**src/rtl/riscv_pkg.sv**
```systemverilog
// Shared RV32I definitions for the data-memory access stage: load/store
// size encodings and the access FSM state type.
package riscv_pkg;

    localparam logic [2:0] F3_B  = 3'b000;
    localparam logic [2:0] F3_H  = 3'b001;
    localparam logic [2:0] F3_W  = 3'b010;
    localparam logic [2:0] F3_BU = 3'b100;
    localparam logic [2:0] F3_HU = 3'b101;

    typedef enum logic [1:0] {
        IDLE = 2'd0,
        WAIT = 2'd1,
        DONE = 2'd2
    } dm_state_t;

endpackage

```
**src/rtl/lsu_align.sv**
```systemverilog
// Combinational lane logic: store byte replication and strobes, the
// misalign/illegal-size check, and load lane extraction with extension.
module lsu_align
    import riscv_pkg::*;
(
    input  logic [2:0]  funct3,
    input  logic [1:0]  stOffset,
    input  logic        isStore,
    input  logic [31:0] stData,
    output logic [31:0] wdata,
    output logic [3:0]  wstrb,
    output logic        fault,
    input  logic [2:0]  ldFunct3,
    input  logic [1:0]  ldOffset,
    input  logic [31:0] rdata,
    output logic [31:0] loadData
);

    logic [31:0] shifted;

    always_comb begin
        wdata = stData;
        wstrb = 4'b1111;
        case (funct3[1:0])
            2'b00: begin
                wdata = {4{stData[7:0]}};
                wstrb = 4'b0001 << stOffset;
            end
            2'b01: begin
                wdata = {2{stData[15:0]}};
                wstrb = stOffset[1] ? 4'b1100 : 4'b0011;
            end
            default: begin
                wdata = stData;
                wstrb = 4'b1111;
            end
        endcase
    end

    // Unsigned sizes exist only for loads; 011/110/111 are never legal.
    always_comb begin
        fault = 1'b1;
        case (funct3)
            F3_B:    fault = 1'b0;
            F3_H:    fault = stOffset[0];
            F3_W:    fault = |stOffset;
            F3_BU:   fault = isStore;
            F3_HU:   fault = isStore | stOffset[0];
            default: fault = 1'b1;
        endcase
    end

    always_comb begin
        shifted  = rdata >> {ldOffset, 3'b000};
        loadData = rdata;
        case (ldFunct3)
            F3_B:    loadData = {{24{shifted[7]}}, shifted[7:0]};
            F3_H:    loadData = {{16{shifted[15]}}, shifted[15:0]};
            F3_BU:   loadData = {24'h0, shifted[7:0]};
            F3_HU:   loadData = {16'h0, shifted[15:0]};
            default: loadData = rdata;
        endcase
    end

endmodule

```
**src/rtl/dm_access_stage.sv**
```systemverilog
// MEM-stage data-memory access unit: drives a req/ack memory port, stalls
// upstream while an access is outstanding, and presents DM/WB inputs.
module dm_access_stage
    import riscv_pkg::*;
#(
    parameter int TIMEOUT_CYC = 16
) (
    input  logic        clk,
    input  logic        rst,
    input  logic        MemRead_in,
    input  logic        MemWrite_in,
    input  logic        MemtoReg_in,
    input  logic        RegWrite_in,
    input  logic [2:0]  funct3_in,
    input  logic [31:0] ALUResult_in,
    input  logic [31:0] rs2Data_in,
    input  logic [4:0]  rdAddr_in,
    output logic        MemtoReg_mem,
    output logic        RegWrite_mem,
    output logic [31:0] MemDout_mem,
    output logic [31:0] ALUResult_mem,
    output logic [4:0]  rdAddr_mem,
    output logic        stall_mem,
    output logic        misalign_mem,
    output logic        bus_err_mem,
    output logic        dmem_req,
    output logic        dmem_we,
    output logic [31:0] dmem_addr,
    output logic [31:0] dmem_wdata,
    output logic [3:0]  dmem_wstrb,
    input  logic [31:0] dmem_rdata,
    input  logic        dmem_ack,
    output dm_state_t   dbgState
);

    localparam int CW = (TIMEOUT_CYC > 1) ? $clog2(TIMEOUT_CYC) : 1;
    localparam logic [CW-1:0] LAST_CNT = CW'(TIMEOUT_CYC - 1);

    dm_state_t   state, nextState;
    logic [CW-1:0] cnt;
    logic [31:0] capAddr, capWdata, capRdata;
    logic [3:0]  capWstrb;
    logic [2:0]  capFunct3;
    logic [1:0]  capOff;
    logic        capWe, errQ;

    logic        access, fault;
    logic [31:0] alWdata, loadData;
    logic [3:0]  alWstrb;

    assign access   = MemRead_in | MemWrite_in;
    assign dbgState = rst ? IDLE : state;

    lsu_align u_align (
        .funct3   (funct3_in),
        .stOffset (ALUResult_in[1:0]),
        .isStore  (MemWrite_in),
        .stData   (rs2Data_in),
        .wdata    (alWdata),
        .wstrb    (alWstrb),
        .fault    (fault),
        .ldFunct3 (capFunct3),
        .ldOffset (capOff),
        .rdata    (capRdata),
        .loadData (loadData)
    );

    always_comb begin
        nextState     = state;
        dmem_req      = 1'b0;
        dmem_we       = 1'b0;
        dmem_addr     = 32'h0;
        dmem_wdata    = 32'h0;
        dmem_wstrb    = 4'h0;
        stall_mem     = 1'b0;
        misalign_mem  = 1'b0;
        bus_err_mem   = 1'b0;
        RegWrite_mem  = RegWrite_in;
        MemtoReg_mem  = MemtoReg_in;
        MemDout_mem   = 32'h0;
        ALUResult_mem = ALUResult_in;
        rdAddr_mem    = rdAddr_in;
        case (state)
            IDLE: begin
                if (access && fault) begin
                    misalign_mem = 1'b1;
                    RegWrite_mem = 1'b0;
                    MemtoReg_mem = 1'b0;
                end else if (access) begin
                    dmem_req     = 1'b1;
                    dmem_we      = MemWrite_in;
                    dmem_addr    = {ALUResult_in[31:2], 2'b00};
                    dmem_wdata   = MemWrite_in ? alWdata : 32'h0;
                    dmem_wstrb   = MemWrite_in ? alWstrb : 4'h0;
                    stall_mem    = 1'b1;
                    RegWrite_mem = 1'b0;
                    MemtoReg_mem = 1'b0;
                    nextState    = dmem_ack ? DONE : WAIT;
                end
            end
            WAIT: begin
                dmem_req     = 1'b1;
                dmem_we      = capWe;
                dmem_addr    = capAddr;
                dmem_wdata   = capWdata;
                dmem_wstrb   = capWstrb;
                stall_mem    = 1'b1;
                RegWrite_mem = 1'b0;
                MemtoReg_mem = 1'b0;
                if (dmem_ack || cnt == LAST_CNT) begin
                    nextState = DONE;
                end
            end
            DONE: begin
                RegWrite_mem = RegWrite_in & ~errQ;
                MemtoReg_mem = MemtoReg_in & ~errQ;
                MemDout_mem  = (capWe | errQ) ? 32'h0 : loadData;
                bus_err_mem  = errQ;
                nextState    = IDLE;
            end
            default: nextState = IDLE;
        endcase
        if (rst) begin
            nextState     = IDLE;
            dmem_req      = 1'b0;
            dmem_we       = 1'b0;
            dmem_addr     = 32'h0;
            dmem_wdata    = 32'h0;
            dmem_wstrb    = 4'h0;
            stall_mem     = 1'b0;
            misalign_mem  = 1'b0;
            bus_err_mem   = 1'b0;
            RegWrite_mem  = 1'b0;
            MemtoReg_mem  = 1'b0;
            MemDout_mem   = 32'h0;
            ALUResult_mem = 32'h0;
            rdAddr_mem    = 5'h0;
        end
    end

    // The request is frozen on leaving IDLE; WAIT never looks at the inputs.
    always_ff @(posedge clk) begin
        if (rst) begin
            state     <= IDLE;
            cnt       <= '0;
            capAddr   <= 32'h0;
            capWdata  <= 32'h0;
            capRdata  <= 32'h0;
            capWstrb  <= 4'h0;
            capFunct3 <= 3'h0;
            capOff    <= 2'h0;
            capWe     <= 1'b0;
            errQ      <= 1'b0;
        end else begin
            state <= nextState;
            if (state == IDLE && nextState != IDLE) begin
                capAddr   <= {ALUResult_in[31:2], 2'b00};
                capWe     <= MemWrite_in;
                capWdata  <= MemWrite_in ? alWdata : 32'h0;
                capWstrb  <= MemWrite_in ? alWstrb : 4'h0;
                capFunct3 <= funct3_in;
                capOff    <= ALUResult_in[1:0];
                capRdata  <= dmem_ack ? dmem_rdata : 32'h0;
                errQ      <= 1'b0;
                cnt       <= '0;
            end else if (state == WAIT) begin
                cnt <= cnt + 1'b1;
                if (dmem_ack) begin
                    capRdata <= dmem_rdata;
                end else if (cnt == LAST_CNT) begin
                    errQ <= 1'b1;
                end
            end
        end
    end

endmodule
```
**config.mk**
```make
export PLATFORM = ihp-sg13g2
export DESIGN_NAME = dm_access_stage
export DESIGN_NICKNAME = d
export VERILOG_FILES = /design/src/rtl/riscv_pkg.sv /design/src/rtl/lsu_align.sv /design/src/rtl/dm_access_stage.sv
export SDC_FILE = /design/constraint.sdc
export NUM_CORES = 1
export LEC_CHECK = 0
export ABC_AREA = 1
export ABC_CLOCK_PERIOD_IN_PS = 1200
export BUFFER_PORTS_ARGS = -buffer_cell sg13g2_buf_4
export CAP_MARGIN = 20
export CORE_MARGIN = 22
export CORE_UTILIZATION = 48
export DETAILED_ROUTE_END_ITERATION = 10
export PLACE_DENSITY = 0.84
export SYNTH_ARGS = -nofsm -noshare
export SYNTH_HDL_FRONTEND = slang
export SYNTH_SLANG_ARGS = --single-unit
```
**constraint.sdc**
```tcl
create_clock -name clk -period 1.2 [get_ports clk]
set_input_delay 0.06 -clock clk [delete_from_list [all_inputs] [get_ports clk]]
set_output_delay 0.06 -clock clk [all_outputs]
set_load 0.01 [all_outputs]
```
==> results.json, run 1 <==
{
  "outcome": "finished with violations",
  "violations": "fanout limit, setup timing",
  "final_common_cell": "buf_4",
  "place.gp.congestion": 0.573,
  "synth_top_area_frac": 0.401,
  "ys_ff_latch": 111,
  "clockBufferDepth": 2,
  "drv_slew": 0,
  "cts_made_buffers": 17,
  "detailed_place_hpwl_mm": 31.6,
  "port_buffers": 254,
  "required_ns": 1.14,
  "grt_pass1_vias": 8726,
  "fin_crit_sh": 1.28,
  "area_growth_pct": 63.6,
  "grt_pass1_wl_mm": 62.6,
  "cpPeakStageDelay_ns": 0.19,
  "nets": 1737,
  "cp_slowest_cell": "dfrbpq_2",
  "antenna_found_initial": 0,
  "clkTransAtPathRegs_ns": 0.03,
  "syn_area_um2": 13600,
  "clkLatencyLatePin_ns": 0.30,
  "initial_utilization": 0.485,
  "drt-initial-drc-count": 798,
  "leakage_uw": 0.614,
  "htree_levels": 4,
  "finalHoldViolCount": 0,
  "clock-sinks": 111,
  "endpoint_kind": "primary output",
  "crit_arrival_ns": 1.47,
  "root_buffer": "buf_8",
  "worst-path-buf-inv": 4,
  "setup_viol": 210,
  "place_inst": 1526,
  "max_freq_mhz": 653,
  "critical_path.cell_chain": "inv_2 > nand2_2 > nor2_2 > nand3_1 > nand2_1 > nand2_2 > nand2_2 > nand2_2 > buf_8 > buf_16 > o21ai_1 > buf_4",
  "syn_avg_cell_area_um2": 12.5,
  "critPathMostFrequentCell": "nand2_2",
  "max-cap-violations": 0,
  "slew_headroom": 0.884,
  "worstMarginPinSlew_ns": 0.291,
  "cp_max_fo": 8,
  "drt_wl_total_mm": 43.6,
  "num-fill-cells": 1041,
  "core_um2": 27900,
  "layout_setup_ws_ns": -0.331,
  "synth-seq-area-share": 0.401,
  "netlist_top_cells_area": "dfrbpq_1 (40%), nand2_1 (9.9%), inv_1 (7.6%)",
  "grt-ovfl-total": 0,
  "rows": 44,
  "drv_fanout": 1,
  "grt_setup_unrepaired": "yes",
  "die_w_um": 212,
  "antenna_cells": 0,
  "fin_crit_ns": 1.53,
  "drive_gt1_frac": 0.309,
  "skew_ns": 0.00434,
  "p_total_uw": 10900,
  "hold_class": "input pin to flip-flop",
  "vias": 9112,
  "yosysUniqueCellTypes": 26,
  "syn_inst": 1086,
  "ios": 257,
  "crit_type": "flip-flop to primary output",
  "final_cell_mix": "buf_4 (232), inv_1 (186), nand2_1 (170)",
  "utilization": 0.794,
  "power.density_nw_per_um2": 491,
  "drt_first_pass_iters": 5,
  "cp_top_family": "simple AND/OR/NAND/NOR gates",
  "fin_cells": 1625,
  "startpoint_type": "flip-flop",
  "drc": 0,
  "tap_cells": 0,
  "ant_nets": 0,
  "cts_tree": "built",
  "die-height_um": 212,
  "wl_per_cell_um": 26.8,
  "die_area_um2": 45000,
  "grt_max_degree": 17,
  "track_usage": 0.121,
  "yosysTopAreaCell": "dfrbpq_1",
  "yosys_warnings": 1,
  "max-vdd-ir-drop_uv": 8220,
  "viasPerCell": 5.61
}
## final cells by class
type	count	area, um^2	share of cell area
repair buffers	494	7580	0.342
flip-flops and latches	111	5450	0.246
inverters	194	1090	0.0492
multi-input cells	695	6480	0.292
clock buffers	17	749	0.0338
tie cells	113	820	0.0370
clock inverters	1	5.44	0.000245
## repair_timing
action                                  CTS  global route
endpoints found under the setup margin  212           218
endpoints found under the hold margin    38             1
pin swaps                                32            38
resized for setup                       151            88
hold buffers                             38             1
setup buffers                            36            19
## worst reg2reg max path, stage by stage (launching register included)
cell and delay, ns:
dfrbpq_2 0.19, nand2_2 0.06, nor2_2 0.07, a21oi_2 0.08, nand2_1 0.05, nand2_1 0.07
nand2_2 0.05, nand2_2 0.07, nand2_2 0.07, buf_1 0.10, buf_8 0.09, nand2_2 0.12
buf_8 0.13, buf_1 0.10, o21ai_1 0.13
## logic make-up after synthesis
family                 count (synthesis)  share of synthesized area
AO/OA/AOI/OAI                        225                      0.160
AND/OR/NAND/NOR                      461                      0.279
flip-flops                           111                      0.401
buffers and inverters                278                      0.147
multiplexers                           8                     0.0107
other                                  2                    0.00107
XOR/XNOR                               1                    0.00107
## per-layer routing
| layer | track usage | wire, um |
|---|---|---|
| Metal4 | 0.00258 | 3740 |
| Metal2 | 0.338 | 23600 |
| Metal3 | 0.165 | 16200 |
| Metal5 | 0 | 53 |
## flip-flops by register name, indices dropped and copies added, names as in the netlist, 2 cells and up
register / cells
capRdata: 32
capOff: 2
state: 2
capWstrb: 4
capAddr: 30
cnt: 4
capFunct3: 3
capWdata: 32
## per-stage QoR
step | setup TNS, ns | hold WS (ns) | instance area (um^2) | worst slack [ns]
4_1_cts | -44.75 | 0.0000973 | 21400 | -0.285
3_3_place_gp | -4.47 | 0.238 | 18800 | -0.0732
2_1_floorplan | 0 | 0.159 | 14400 | 0.0320
5_1_grt | -68.37 | 0.00194 | 22200 | -0.466
3_5_place_dp | -13.40 | 0.244 | 18800 | -0.144
6_report | -47.74 | 0.0152 | 22200 | -0.331
## Yosys cell counts
cell,instances
inv_1,190
buf_8,13
nand3_1,78
nor3_2,3
xnor2_1,1
tielo,1
tiehi,1
nor2_1,94
nor2_2,5
o21ai_1,107
nor3_1,14
buf_4,12
nand2_1,185
buf_2,10
a22oi_1,68
nor4_1,1
buf_1,49
a21oi_1,49
mux2_1,8
nand4_1,2
inv_4,2
nand2_2,38
inv_2,2
a21oi_2,1
dfrbpq_1,111
nor2b_1,41
## final timing paths
| kind | start | end | slack [ns] | cells past startpoint |
|---|---|---|---|---|
| min | dmem_rdata[31] | capRdata[31]$_SDFFE_PP0P_ | 0.02 | 4 |
| max reg2reg | cnt[0]$_SDFFE_PP0P_ | capWdata[25]$_SDFFE_PP0P_ | -0.32 | 14 |
| max | state[1]$_SDFF_PP0_ | dmem_addr[29] | -0.33 | 12 |
| min reg2reg | capAddr[16]$_SDFFE_PP0P_ | capAddr[16]$_SDFFE_PP0P_ | 0.30 | 2 |
## report_power, final
part           switching, uW  total (uW)  internal (uW)
Sequential               125        5540           5410
Clock                   1060        3060           2000
Combinational           1150        2300           1150
Power figures use the tool's default switching activity.
==> run 2: changes to the inputs <==
--- a/config.mk
+++ b/config.mk
@@ -8,11 +8,11 @@
 export ABC_AREA = 1
 export ABC_CLOCK_PERIOD_IN_PS = 1200
 export BUFFER_PORTS_ARGS = -buffer_cell sg13g2_buf_4
-export CAP_MARGIN = 20
 export CORE_MARGIN = 22
 export CORE_UTILIZATION = 48
 export DETAILED_ROUTE_END_ITERATION = 10
 export PLACE_DENSITY = 0.84
+export SETUP_SLACK_MARGIN = 0.1
 export SYNTH_ARGS = -nofsm -noshare
 export SYNTH_HDL_FRONTEND = slang
 export SYNTH_SLANG_ARGS = --single-unit
==> run 2 against run 1 <==
  * The flow still finishes with violations (fanout limit, setup timing)
  * Sequential cell count did not move
  * Critical endpoint is now state[0]$_SDFF_PP0_
  * Highest routed layer unchanged
  * Critical path depth rose by 9
  * Critical path type is now flip-flop to flip-flop
  * Global-route usage rose by 0.47 points
  * Routed wire length rose by 14%
  * Clock skew rose by 0.0045 ns
  * Final cell count rose by 3.4%
==> results.json, run 2 (synthesis gave the netlist of run 1 again) <==
{
  "outcome": "finished with violations",
  "violations": "fanout limit, setup timing",
  "grt_setup_unrepaired": "yes",
  "layout_setup_ws_ns": -0.559,
  "drc": 0,
  "area_growth_pct": 74.5,
  "leakage_uw": 0.583,
  "p_total_uw": 11400,
  "multi_input_comb_area_um2": 6730,
  "grt-ovfl-total": 0,
  "max_freq_mhz": 568,
  "skew_ns": 0.00887,
  "clock-sinks": 111,
  "nets": 1793,
  "finalHoldWorstSlack_ns": 0.0269,
  "crit_type": "flip-flop to flip-flop",
  "drv_fanout": 1,
  "seq_area_um2": 5450,
  "switching_share": 0.222,
  "drv_slew": 0,
  "fin_crit_ns": 1.76,
  "grt_pass1_wl_mm": 64.6,
  "clkTransAtPathRegs_ns": 0.03,
  "startpoint_type": "flip-flop",
  "switchingPower_uw": 2520,
  "fin_area_um2": 23700,
  "tap_cells": 0,
  "clkLatencyLatePin_ns": 0.31,
  "wl_per_cell_um": 29.5,
  "worstMarginPinSlew_ns": 0.267,
  "vias": 9991,
  "fin_crit_sh": 1.47,
  "power.density_nw_per_um2": 480,
  "place_area_um2": 18800,
  "port_buffers": 254,
  "r2r_slack_ns": -0.56,
  "seqPwrFrac": 0.489,
  "final_cell_mix": "buf_4 (226), inv_1 (182), nand2_1 (134)",
  "drt_first_pass_iters": 4,
  "place_worst_setup_slack_ns": -0.129,
  "max-cap-violations": 0,
  "rows": 44,
  "final_common_cell": "buf_4",
  "core_um2": 27900,
  "detailed_place_hpwl_mm": 31.2,
  "cp_max_fo": 3,
  "max-vdd-ir-drop_uv": 10600,
  "clkPwrFrac": 0.271,
  "comb_power_share": 0.240,
  "antenna_found_initial": 0,
  "finalHoldViolCount": 0,
  "viasPerCell": 5.94,
  "die_area_um2": 45000,
  "num-fill-cells": 824,
  "internal-power_uw": 8830,
  "antenna_cells": 0,
  "htree_levels": 4,
  "drt-initial-drc-count": 826,
  "place.gp.congestion": 0.572,
  "reg_top3": "capRdata x32, capWdata x32, capAddr x30",
  "endpoint_kind": "flip-flop",
  "clockBufferDepth": 2,
  "grt_pass1_vias": 9021,
  "die_w_um": 212,
  "ant_nets": 0,
  "initial_utilization": 0.485,
  "cts_tree": "built",
  "grt_max_degree": 17,
  "hold_class": "input pin to flip-flop",
  "slew_headroom": 0.893,
  "root_buffer": "buf_8",
  "drt_wl_total_mm": 49.6,
  "drive_gt1_frac": 0.356,
  "crit_arrival_ns": 1.94,
  "track_usage": 0.126,
  "ios": 257,
  "cts_made_buffers": 17,
  "required_ns": 1.38,
  "setup_viol": 216,
  "timing.setup.tns_ns": -66.47,
  "die-height_um": 212
}
run 2: changes by cell type in the layout (fill, tap and decap cells not counted), moves of 4 or more:
cell / before / now
buf_1: 106 / 130
nand2_2: 53 / 89
buf_8: 79 / 96
nor2b_1: 41 / 32
nor2b_2: 0 / 9
a21oi_1: 14 / 10
inv_1: 186 / 182
buf_16: 33 / 47
buf_4: 232 / 226
a21oi_2: 36 / 40
buf_2: 22 / 27
nor2_1: 83 / 72
nand2_1: 170 / 134
nor2_2: 16 / 27
run 2: power by group through the flow:
stage	combinational [uW]	clock [uW]	sequential (uW)
detailed placement	1780	0	5570
CTS	2300	3080	5530
global placement	1730	0	5560
finish	2730	3080	5550
floorplan	1010	0	5520
global route	2900	3230	5560
run 2: final timing paths:
path | startpoint | endpoint | cells past startpoint
min | dmem_rdata[17] | capRdata[17]$_SDFFE_PP0P_ | 4
max reg2reg | state[1]$_SDFF_PP0_ | state[0]$_SDFF_PP0_ | 21
min reg2reg | capAddr[12]$_SDFFE_PP0P_ | capAddr[12]$_SDFFE_PP0P_ | 2
max | state[1]$_SDFF_PP0_ | state[0]$_SDFF_PP0_ | 21
run 2: area by class of cell:
| cell class | count | share of cell area |
|---|---|---|
| multi-input combinational | 695 | 0.284 |
| tie | 113 | 0.0347 |
| clock buffer | 17 | 0.0317 |
| clock inverter | 1 | 0.000230 |
| inverter | 194 | 0.0473 |
| timing repair buffer | 550 | 0.371 |
| sequential | 111 | 0.230 |
run 2: metrics by stage:
stage,instances,util
after floorplan,1197,-
after global placement,1534,0.673
after detailed placement,1534,0.673
after CTS,1643,0.799
after global routing,1681,0.847
final,1681,0.847
run 2: repair_timing:
| action | CTS | global route |
|---|---|---|
| hold buffers | 39 | 2 |
| setup buffers | 52 | 36 |
| gates resized for setup | 261 | 123 |
| hold endpoints to repair | 39 | 2 |
| endpoints found under the setup margin | 214 | 220 |
| pin swaps | 50 | 45 |
run 2: worst max-delay path: stages (launching register included):
cell	delay, ns
dfrbpq_2	0.21
inv_4	0.05
nand2_2	0.06
nor2_2	0.07
nand3_1	0.11
nand2_2	0.06
nand2_2	0.06
buf_1	0.08
buf_1	0.07
buf_1	0.06
buf_1	0.06
buf_1	0.07
buf_1	0.08
buf_1	0.08
buf_1	0.07
buf_1	0.07
buf_1	0.07
buf_1	0.07
buf_1	0.07
buf_2	0.08
buf_1	0.07
inv_1	0.04
run 2: layer usage:
layer | vias to the layer above | GRT usage | wire length [um]
Metal5 | - | 0 | 72
Metal4 | 21 | 0.00793 | 5880
Metal3 | 719 | 0.170 | 18000
Metal2 | 4646 | 0.348 | 25600
Metal1 | 4605 | - | -
